==> src/rtl/alu_pkg.sv <==
// Shared constants for the arbitrated bitwise logic unit: opcodes, FSM
// state encoding and the default datapath width.
package alu_pkg;

  localparam logic [1:0] OP_AND  = 2'd0;
  localparam logic [1:0] OP_OR   = 2'd1;
  localparam logic [1:0] OP_XOR  = 2'd2;
  localparam logic [1:0] OP_XNOR = 2'd3;

  localparam int ALU_WIDTH = 32;

  typedef enum logic [1:0] {
    ST_IDLE = 2'd0,
    ST_EXEC = 2'd1,
    ST_RESP = 2'd2
  } state_t;

endpackage

==> src/rtl/alu_logic_unit.sv <==
// Purely combinational bitwise logic unit (AND/OR/XOR/XNOR), no flags.
module alu_logic_unit
  import alu_pkg::*;
#(
  parameter int WIDTH = ALU_WIDTH
) (
  input  logic [WIDTH-1:0] i_a,
  input  logic [WIDTH-1:0] i_b,
  input  logic [1:0]       i_op,
  output logic [WIDTH-1:0] o_y
);

  always_comb begin
    case (i_op)
      OP_AND:  o_y = i_a & i_b;
      OP_OR:   o_y = i_a | i_b;
      OP_XOR:  o_y = i_a ^ i_b;
      default: o_y = ~(i_a ^ i_b);
    endcase
  end

endmodule

==> src/rtl/alu_req_arbiter.sv <==
// Round-robin arbiter sharing one logic unit among NUM_REQ requesters.
// Define ALU_ARB_FIXED_PRIO_EN for fixed priority (lowest index wins).
//
// state   | meaning
// ST_IDLE | waiting for a request; grant and capture winner's operands
// ST_EXEC | logic unit evaluates captured operands; result registered
// ST_RESP | result held on rsp_* until rsp_ready
module alu_req_arbiter
  import alu_pkg::*;
#(
  parameter int NUM_REQ = 4,
  parameter int WIDTH   = ALU_WIDTH,
  parameter int IDW     = 2
) (
  input  logic                   clk,
  input  logic                   rst_n,
  input  logic [NUM_REQ-1:0]     req_valid,
  output logic [NUM_REQ-1:0]     req_ready,
  input  logic [NUM_REQ*WIDTH-1:0] req_a,
  input  logic [NUM_REQ*WIDTH-1:0] req_b,
  input  logic [NUM_REQ*2-1:0]   req_op,
  output logic                   rsp_valid,
  input  logic                   rsp_ready,
  output logic [WIDTH-1:0]       rsp_data,
  output logic [IDW-1:0]         rsp_id,
  output logic                   busy
);

  state_t             r_state, w_state_nxt;
  logic [WIDTH-1:0]   r_a, r_b;
  logic [1:0]         r_op;
  logic [IDW-1:0]     r_id;
  logic               r_rsp_valid;
  logic [WIDTH-1:0]   r_rsp_data;
  logic [IDW-1:0]     r_rsp_id;

  logic               w_found;
  logic [IDW-1:0]     w_gnt_id;
  logic [NUM_REQ-1:0] w_gnt_oh;
  logic [WIDTH-1:0]   w_sel_a, w_sel_b, w_alu_y;
  logic [1:0]         w_sel_op;

`ifndef ALU_ARB_FIXED_PRIO_EN
  logic [IDW-1:0]     r_rr_ptr;
`endif

  // Pass 1 (round-robin only) looks at indices at or above the pointer;
  // pass 2 is plain lowest-index priority, which also covers the wrap.
  always_comb begin
    w_found  = 1'b0;
    w_gnt_id = '0;
    w_gnt_oh = '0;
    w_sel_a  = '0;
    w_sel_b  = '0;
    w_sel_op = '0;
`ifndef ALU_ARB_FIXED_PRIO_EN
    for (int i = 0; i < NUM_REQ; i++) begin
      if (!w_found && req_valid[i] && (i >= int'(r_rr_ptr))) begin
        w_found     = 1'b1;
        w_gnt_id    = IDW'(i);
        w_gnt_oh[i] = 1'b1;
        w_sel_a     = req_a[i*WIDTH +: WIDTH];
        w_sel_b     = req_b[i*WIDTH +: WIDTH];
        w_sel_op    = req_op[i*2 +: 2];
      end
    end
`endif
    for (int i = 0; i < NUM_REQ; i++) begin
      if (!w_found && req_valid[i]) begin
        w_found     = 1'b1;
        w_gnt_id    = IDW'(i);
        w_gnt_oh[i] = 1'b1;
        w_sel_a     = req_a[i*WIDTH +: WIDTH];
        w_sel_b     = req_b[i*WIDTH +: WIDTH];
        w_sel_op    = req_op[i*2 +: 2];
      end
    end
  end

  alu_logic_unit #(.WIDTH(WIDTH)) u_logic (
    .i_a  (r_a),
    .i_b  (r_b),
    .i_op (r_op),
    .o_y  (w_alu_y)
  );

  always_ff @(posedge clk) begin
    if (!rst_n) r_state <= ST_IDLE;
    else        r_state <= w_state_nxt;
  end

  always_comb begin
    w_state_nxt = r_state;
    req_ready   = '0;
    busy        = 1'b1;
    case (r_state)
      ST_IDLE: begin
        busy = 1'b0;
        // Gated by rst_n so no requester sees a handshake during reset.
        if (rst_n) req_ready = w_gnt_oh;
        if (w_found) w_state_nxt = ST_EXEC;
      end
      ST_EXEC: w_state_nxt = ST_RESP;
      ST_RESP: if (rsp_ready) w_state_nxt = ST_IDLE;
      default: w_state_nxt = ST_IDLE;
    endcase
  end

  always_ff @(posedge clk) begin
    if (!rst_n) begin
      r_a         <= '0;
      r_b         <= '0;
      r_op        <= '0;
      r_id        <= '0;
      r_rsp_valid <= 1'b0;
      r_rsp_data  <= '0;
      r_rsp_id    <= '0;
`ifndef ALU_ARB_FIXED_PRIO_EN
      r_rr_ptr    <= '0;
`endif
    end else begin
      case (r_state)
        ST_IDLE: if (w_found) begin
          r_a  <= w_sel_a;
          r_b  <= w_sel_b;
          r_op <= w_sel_op;
          r_id <= w_gnt_id;
`ifndef ALU_ARB_FIXED_PRIO_EN
          r_rr_ptr <= (int'(w_gnt_id) == NUM_REQ-1) ? '0 : w_gnt_id + 1'b1;
`endif
        end
        ST_EXEC: begin
          r_rsp_data  <= w_alu_y;
          r_rsp_id    <= r_id;
          r_rsp_valid <= 1'b1;
        end
        ST_RESP: if (rsp_ready) r_rsp_valid <= 1'b0;
        default: r_rsp_valid <= 1'b0;
      endcase
    end
  end

  assign rsp_valid = r_rsp_valid;
  assign rsp_data  = r_rsp_data;
  assign rsp_id    = r_rsp_id;

endmodule

==> config.mk <==
export PLATFORM = ihp-sg13g2
export DESIGN_NAME = alu_req_arbiter
export DESIGN_NICKNAME = d
export VERILOG_FILES = /design/src/rtl/alu_pkg.sv /design/src/rtl/alu_logic_unit.sv /design/src/rtl/alu_req_arbiter.sv
export SDC_FILE = /design/constraint.sdc
export NUM_CORES = 1
export LEC_CHECK = 0
export BUFFER_PORTS_ARGS = -buffer_cell sg13g2_buf_4
export CELL_PAD_IN_SITES_DETAIL_PLACEMENT = 1
export CELL_PAD_IN_SITES_GLOBAL_PLACEMENT = 1
export CORE_ASPECT_RATIO = 0.8
export CORE_UTILIZATION = 36
export DETAILED_ROUTE_END_ITERATION = 8
export GPL_TIMING_DRIVEN = 0
export MAX_ROUTING_LAYER = Metal4
export PLACE_DENSITY_LB_ADDON = 0.2
export SKIP_LAST_GASP = 1
export SLEW_MARGIN = 15
export SYNTH_ARGS = -nofsm -noshare
export SYNTH_HDL_FRONTEND = slang
export SYNTH_HIERARCHICAL = 1
export SYNTH_SLANG_ARGS = --single-unit
==> constraint.sdc <==
create_clock -name clk -period 1.25 [get_ports clk]
set_clock_uncertainty 0.1 [all_clocks]
set_input_delay 0.125 -clock clk [delete_from_list [all_inputs] [get_ports clk]]
set_output_delay 0.125 -clock clk [all_outputs]
set_load 0.05 [all_outputs]
* Word-level counts from Yosys, hierarchy flattened
Cells that the tools add are included.
Cells by class: shift-type cells 0, equal/unequal tests 7, add/subtract/negate cells 1, bitwise logic cells 5, multiply operators 0, magnitude comparators 3, reduce and logical (&&, ||, !) cells 22, divide/modulo/power cells 0, multiplexer cells 56
Operators with widths (number):
- 32-bit two-way mux | 16
- 32-bit case mux with 3 select lines | 1
- 2-bit two-way mux | 17
- 32-bit bitwise AND | 1
- 32-bit NOT | 1
- 32-bit OR | 1
- 32-bit XOR | 1
- 1-bit two-way mux | 18
- 1-bit logical AND | 10
- 4-bit two-way mux | 2
- 1-bit logical NOT | 7
- 2-bit by 1-bit equality test with 1-bit output (second input constant) | 3
- 2-bit case mux with 3 select lines | 1
- 2-bit AND reduction | 3
- 2-bit equality test (second input constant) | 2
- 1-bit by 2-bit >= comparator with 1-bit output (first input constant) | 2
- 2-bit logical NOT | 2
- 2-bit != test (second input constant) | 2
- 1-bit case mux with 3 select lines | 1
- 2-bit by 1-bit adder with 2-bit output (second input constant) | 1
- 2-bit >= comparator (first input constant) | 1
- 1-bit NOT | 1
Storage, ports and cells: bits in registers 107, bits in writable memories 0, latch bits 0, word-level logic and storage cells 103, memories kept 0, bits in read-only memories 0

* Logic depth before layout (Yosys ltp)
Gate-level depths: netlist (run 1).
depth in word-level cells 28, gate-level depth with buffers 9

* Cells and area by module
Netlist (run 1), hierarchy kept.
By module, submodules not included:
- alu_req_arbiter | times used 1, area an instance 10418.8 µm², cells each 596, seq. area each 5241.8 µm²
- alu_logic_unit | times used 1, area an instance 3044.6 µm², cells each 249, seq. area each 0.0 µm²

* Least setup slack after synthesis (run 1)
Ideal clock, no wire load.
path kind flip-flop to output port, from register r_rr_ptr[1], to output port req_ready[3], cell stages (with the launch flop) 9, path slack -192 ps, data arrival time 1217 ps, required time 1025 ps, cell sequence dfrbpq_1 -> buf_16 -> inv_8 -> a21o_1 -> a221oi_1 -> buf_8 -> buf_16 -> buf_16 -> nor2b_1
Between the ends: longest elaborated chain between the ends 28, elaborated cells between the ends (all ways) 31
Ends and longest elaborated chain:
- from (decl) | line alu_req_arbiter.sv:44 | logic [IDW-1:0] r_rr_ptr;
- from (signal assigned) | line alu_req_arbiter.sv:129 | r_rr_ptr <= (int'(w_gnt_id) == NUM_REQ-1) ? '0 : w_gnt_id + 1'b1;
- 1-bit by 2-bit >= comparator with 1-bit output | line alu_req_arbiter.sv:58 | if (!w_found && req_valid[i] && (i >= int'(r_rr_ptr))) begin
- 1-bit logical AND | line alu_req_arbiter.sv:58
- 1-bit two-way mux | line alu_req_arbiter.sv:58
- 1-bit logical NOT | line alu_req_arbiter.sv:58
- 1-bit logical AND (2 in a row) | line alu_req_arbiter.sv:58
- 1-bit two-way mux | line alu_req_arbiter.sv:58
- 1-bit logical NOT | line alu_req_arbiter.sv:58
- 1-bit logical AND (2 in a row) | line alu_req_arbiter.sv:58
- [10 not listed]
- 1-bit logical NOT | line alu_req_arbiter.sv:69 | if (!w_found && req_valid[i]) begin
- 1-bit logical AND | line alu_req_arbiter.sv:69
- 1-bit two-way mux | line alu_req_arbiter.sv:69
- 1-bit logical NOT | line alu_req_arbiter.sv:69
- 1-bit logical AND | line alu_req_arbiter.sv:69
- 1-bit two-way mux (*) | line alu_req_arbiter.sv:69
- 4-bit two-way mux (*) | line alu_req_arbiter.sv:100 | if (rst_n) req_ready = w_gnt_oh;
- 4-bit two-way mux (*) | line alu_req_arbiter.sv:96 | case (r_state)
- to (decl) | line alu_req_arbiter.sv:18 | output logic [NUM_REQ-1:0] req_ready,
Every way passes the cells marked *; elsewhere a longest branch is shown, timed or not.

* Worst setup path after layout (run 1)
from register r_rr_ptr[1], to register r_a[1]
Between the ends: longest elaborated chain between the ends 27, elaborated cells between the ends (all ways) 37
Ends and longest elaborated chain:
- 1-bit by 2-bit >= comparator with 1-bit output | line alu_req_arbiter.sv:58
- 1-bit logical AND | line alu_req_arbiter.sv:58
- 1-bit two-way mux | line alu_req_arbiter.sv:58
- 1-bit logical NOT | line alu_req_arbiter.sv:58
- 1-bit logical AND (2 in a row) | line alu_req_arbiter.sv:58
- 1-bit two-way mux | line alu_req_arbiter.sv:58
- 1-bit logical NOT | line alu_req_arbiter.sv:58
- 1-bit logical AND (2 in a row) | line alu_req_arbiter.sv:58
- [9 not listed]
- 1-bit two-way mux | line alu_req_arbiter.sv:69
- 1-bit logical NOT | line alu_req_arbiter.sv:69
- 1-bit logical AND | line alu_req_arbiter.sv:69
- 1-bit two-way mux | line alu_req_arbiter.sv:69
- 1-bit logical NOT | line alu_req_arbiter.sv:69
- 1-bit logical AND | line alu_req_arbiter.sv:69
- 1-bit two-way mux | line alu_req_arbiter.sv:69
- 2-bit AND reduction (no source line)
- to (signal assigned) | line alu_req_arbiter.sv:124 | r_a <= w_sel_a;
- to (decl) | line alu_req_arbiter.sv:30 | logic [WIDTH-1:0] r_a, r_b;
Several ways; a longest one is shown, not always the timed one. A chain may end at the register's enable or synchronous reset.

==> results.yml, run 1 <==
clocking:
  clk_latency_ns: 0.31
  cts_root_buffer: "buf_8"
  clockBufferDepth: 2
  cts_tree: "built"
  htreeDepth: 4
  clk_pin_slew_ns: 0.03
  cts_buffers: 17
  clock_sinks: 107
logic_synthesis:
  synthTopCellsByArea: "dfrbpq_1 39%, a221oi_1 11%, a21oi_1 9.6%"
  syn_inst: 845
  synth-seq-cells: 107
  yosys.area.top_type: "dfrbpq_1"
  synth_warnings: 4
  seq_area_frac_synth: 0.389
  synth_top_area_share: 0.389
  netlist_area_um2: 13500
  syn_avg_cell_area_um2: 15.9
  ys_types: 29
routing:
  drtIter0Drc: 1196
  wirelength_um: 75900
  vias: 11700
  drc_errors: 0
  drt-wirelength-per-cell_um: 45.2
  postRouteAntennaNets: 0
  dr.pass1.iters: 5
  viasPerCell: 6.98
cells_and_area:
  stdcell_area_um2: 26200
  layout_common_cells: "331 x buf_4, 256 x dlygate4sd3_1, 128 x a21oi_1, 107 x tiehi, 103 x dfrbpq_1"
  fin_cells: 1680
  antenna_cells: 0
  finalNetCount: 1938
  drive_above_1_share: 0.303
  final_common_cell: "buf_4"
  syn_to_final_growth_pct: 94.6
  final_util: 0.715
critical_path:
  cp_max_fo: 8
  start_kind: "flop"
  path_class: "reg -> reg"
  cp.required_ns: 1.32
  crit_start: "r_rr_ptr[1]"
  crit_path_end_kind: "flop"
  rr_startpoint: "r_rr_ptr[1]"
  worstPathArrival_ns: 1.91
power:
  clkPwrFrac: 0.227
  leakage_uw: 0.778
  p_sw_frac: 0.295
  power_frac_comb: 0.374
  seqPwrFrac: 0.399
  powerDensity_nw_per_um2: 542
  max-vdd-ir-drop_mv: 13.2
  finalPower_uw: 14200
  power.internal_uw: 10000
  switchingPower_uw: 4190
worst_hold_path:
  hold_path.class: "in -> reg"
  worst_hold_startpoint: "req_a[95]"
sta:
  fin_ws_ns: -0.591
  fin_setup_tns_ns: -35.22
  final.period_utilization: 1.47
  min_period_ns: 1.84
  slew_violations: 0
  hold_violations: 0
  tightest_slew_ns: 0.335
  timing.fmax_ghz: 0.543
  drv_fanout: 1
  finalSetupViolCount: 108
  relSlewSlack: 0.866
  rsz0062_at_grt: "yes"
placed_design:
  dp_hpwl_um: 43400
  portBuffers: 308
  place_area_um2: 19300
  gp_congestion: 0.762
  dp_cells: 1343
die:
  chipHeight_um: 208
  core_um2: 36700
  io-pin-count: 311
  tapCellCount: 0
  initial_core_util: 0.367
  die_w_um: 251
  rows: 45
  design.die.area_um2: 52300
global_routing:
  antenna_found_initial: 0
  first_global_vias: 11200
  overflow: 0
  grt_first_pass_wirelength_um: 101000
  grt_max_degree: 17
  grt_use_total: 0.245
outcome:
  status: "complete, but fails checks"
  violations: "max-fanout violations, negative setup slack"
flow_run:
  maxCapViolCount: 0
stage by stage:
| stage | hold slack [ns] | worst slack (ns) |
|---|---|---|
| final | 0.0196 | -0.591 |
| after global routing | -0.0191 | -0.638 |
| after CTS | 0.000189 | -0.502 |
| after detailed placement | 0.200 | -0.978 |
| after global placement | 0.188 | -0.157 |
| after floorplan | 0.160 | -0.0447 |
cell type report:
cell class                 count  area (um2)
fill                        2193       10500
clock buffer                  27         822
clock inverter                 5        27.2
timing repair buffer         699       10800
sequential                   107        5250
multi-input combinational    638        6840
tie                          107         777
buffer                        90        1650
inverter                       7        81.6
critical path: stages (launching register included):
cell	delay, ns
dfrbpq_2	0.22
buf_1	0.10
buf_8	0.09
buf_8	0.07
buf_1	0.08
o21ai_1	0.13
buf_2	0.12
nand2_2	0.07
buf_8	0.11
buf_16	0.08
buf_16	0.08
buf_4	0.09
buf_8	0.09
a22oi_1	0.13
a21oi_1	0.14
what timing repair did:
item,4_1_cts,5_1_grt
setup buffers,41,10
pin swaps,41,41
endpoints found under the setup margin,108,111
endpoints found under the hold margin,68,1
cloned,0,0
hold buffers,255,1
resized for setup,156,58
per-layer routing:
layer	global-route usage	up-vias	routed length (um)
Metal2	0.455	5892	37100
Metal3	0.256	956	30700
Metal1	-	4873	-
Metal5	-	-	0
Metal4	0.0217	0	8000
path summary, 6_finish.rpt:
check            endpoint  slack (ns)  cells after the start
max                r_a[1]       -0.59                     14
max reg2reg        r_a[1]       -0.59                     14
min reg2reg  rsp_data[23]        0.21                      2
min               r_a[31]        0.02                      3
power groups by stage:
stage	clock network (uW)	registers (uW)	logic (uW)
6_report	3220	5670	5310
5_1_grt	3350	5690	5530
4_1_cts	3150	5590	4730
3_5_place_dp	0	5630	3590
3_3_place_gp	0	5600	3310
2_1_floorplan	0	5640	1990
sequential cells by signal, summed over array words and instances, names as in the netlist:
name / cells
r_a: 32
r_b: 32
rsp_data: 32
r_id: 2
r_op: 2
r_rr_ptr: 2
r_state: 2
rsp_id: 2
rsp_valid: 1
Yosys cell counts:
cell type	instances
a21o_1	4
a21oi_1	143
a21oi_2	8
a221oi_1	99
a22oi_1	82
buf_1	18
buf_16	7
buf_2	37
buf_4	9
buf_8	21
dfrbpq_1	107
inv_1	5
inv_16	1
inv_8	1
nand2_1	54
nand2_2	1
nand2b_1	36
nand3_1	1
nand3b_1	32
nor2_1	7
nor2_2	1
nor2b_1	8
nor3_1	3
nor3_2	1
o21ai_1	92
or2_1	33
or3_1	1
tiehi	1
xnor2_1	32
logic make-up after synthesis:
logic type,Yosys count,synth area share
other,1,0.000539
xor gates and xnor gates,32,0.0345
and+or+nand+nor,178,0.121
AOI/OAI and AO/OA,428,0.344
DFF,107,0.389
buffers and inverters,99,0.111
(Power assumes the default switching activity.)
==> run 2: changes to the inputs <==
--- a/config.mk
+++ b/config.mk
@@ -14,6 +14,7 @@
 export GPL_TIMING_DRIVEN = 0
 export MAX_ROUTING_LAYER = Metal4
 export PLACE_DENSITY_LB_ADDON = 0.2
+export SETUP_SLACK_MARGIN = 0.02
 export SKIP_LAST_GASP = 1
 export SLEW_MARGIN = 15
 export SYNTH_ARGS = -nofsm -noshare
==> results.yml, run 2 (synthesized netlist as in run 1, its figures left out) <==
power:
  max-vdd-ir-drop_mv: 17.8
  seqPwrFrac: 0.378
  p_sw_frac: 0.302
  power.internal_uw: 10500
  switchingPower_uw: 4560
  powerDensity_nw_per_um2: 545
  leakage_uw: 0.705
  clkPwrFrac: 0.216
  power_frac_comb: 0.406
routing:
  postRouteAntennaNets: 0
  viasPerCell: 7.31
  wl_metal4_um: 11600
  wirelength_um: 84500
  drc_errors: 0
  vias: 12500
  wl_metal3_um: 32700
  drtIter0Drc: 1541
  drt-wirelength-per-cell_um: 49.5
  wl_metal2_um: 40100
  dr.pass1.iters: 5
die:
  tapCellCount: 0
  chipHeight_um: 208
  die_w_um: 251
  design.die.area_um2: 52300
  io-pin-count: 311
  initial_core_util: 0.367
  rows: 45
  core_um2: 36700
critical_path:
  start_kind: "flop"
  cp.required_ns: 1.32
  crit_path_end_kind: "flop"
  path_class: "reg -> reg"
  reg2reg_depth: 11
  cp_max_fo: 8
  worstPathArrival_ns: 1.92
outcome:
  violations: "max-fanout violations, negative setup slack"
  status: "complete, but fails checks"
sta:
  drv_fanout: 1
  final.period_utilization: 1.48
  fin_setup_tns_ns: -35.07
  relSlewSlack: 0.837
  slew_violations: 0
  fin_ws_ns: -0.599
  rsz0062_at_grt: "yes"
  finalSetupViolCount: 102
  min_period_ns: 1.85
  tightest_slew_ns: 0.408
  hold_violations: 0
  timing.fmax_ghz: 0.541
  whs_ns: 0.0106
cells_and_area:
  stdcell_area_um2: 27600
  layout_common_cells: "331 x buf_4, 256 x dlygate4sd3_1, 113 x a21oi_1, 107 x tiehi, 103 x dfrbpq_1"
  finalNetCount: 1965
  syn_to_final_growth_pct: 105
  drive_above_1_share: 0.329
  antenna_cells: 0
  final_common_cell: "buf_4"
clocking:
  cts_buffers: 17
  htreeDepth: 4
  cts_tree: "built"
  clk_pin_slew_ns: 0.03
  clk_latency_ns: 0.31
  clockBufferDepth: 2
  clock_sinks: 107
  cts_root_buffer: "buf_8"
global_routing:
  grt_max_degree: 17
  grt_use_total: 0.249
  antenna_found_initial: 0
  use_metal3: 0.261
  grt_first_pass_wirelength_um: 102000
  grt_util_metal2: 0.459
  overflow: 0
  grt-busiest-layer: "Metal2"
  use_metal4: 0.0252
  first_global_vias: 11500
placed_design:
  dp_hpwl_um: 43400
  gp_congestion: 0.762
  portBuffers: 308
  place_area_um2: 19300
worst_hold_path:
  hold_path.class: "in -> reg"
  whs_path_depth: 3
flow_run:
  maxCapViolCount: 0
run 2: cell count changes in the layout (fill, tap and decap cells not counted), sizes merged:
| cell | previous run | this run |
|---|---|---|
| buf | 560 | 587 |
run 2: area by class of cell:
| cell class | instances | area (um2) |
|---|---|---|
| clock inverters | 5 | 27.2 |
| tie cells | 107 | 777 |
| repair buffers | 727 | 11900 |
| flip-flops and latches | 107 | 5250 |
| plain buffers | 89 | 1870 |
| fillers | 2154 | 9020 |
| clock buffers | 27 | 822 |
| multi-input cells | 638 | 6930 |
| inverters | 7 | 81.6 |
run 2: worst paths after layout:
path / start / endpoint / slack (ns)
worst max-delay path: r_rr_ptr[1] / r_b[0] / -0.60
worst min-delay path: req_a[31] / r_a[31] / 0.01
worst max register to register: r_rr_ptr[1] / r_b[0] / -0.60
worst min register to register: rsp_data[23] / rsp_data[23] / 0.21
run 2: critical path, cell delays in order, from the launching register on:
cell	delay (ns)
dfrbpq_2	0.24
buf_2	0.11
buf_8	0.08
a21o_1	0.11
a21oi_2	0.07
buf_8	0.10
buf_1	0.09
buf_8	0.10
buf_2	0.09
buf_2	0.13
a221oi_1	0.31
a21oi_1	0.16
run 2: repair_timing:
item / in CTS / in global routing
setup buffers: 45 / 37
hold endpoints to repair: 68 / 1
pin swaps: 49 / 122
setup endpoints to repair: 110 / 110
hold buffers: 255 / 1
gates resized for setup: 172 / 174
run 2: power groups by stage:
stage / clock (uW) / sequential, uW / combinational [uW]
floorplan: 0 / 5640 / 1990
global placement: 0 / 5600 / 3310
detailed placement: 0 / 5630 / 3590
CTS: 3150 / 5590 / 4810
global route: 3350 / 5720 / 6320
finish: 3260 / 5700 / 6120
run 2: routing by layer:
metal	up-vias	part of all wire
Metal5	-	0
Metal4	0	0.14
Metal3	1254	0.39
Metal2	6284	0.47
Metal1	4934	-
run 2: through the flow:
stage / std cells / power, uW / setup WS [ns] / util
CTS: 1674 / 13600 / -0.502 / 0.710
detailed placement: 1343 / 9220 / -0.978 / 0.527
floorplan: 951 / 7630 / -0.0447 / -
global route: 1707 / 15400 / -0.641 / 0.754
finish: 1707 / 15100 / -0.599 / 0.754
global placement: 1259 / 8910 / -0.157 / 0.511
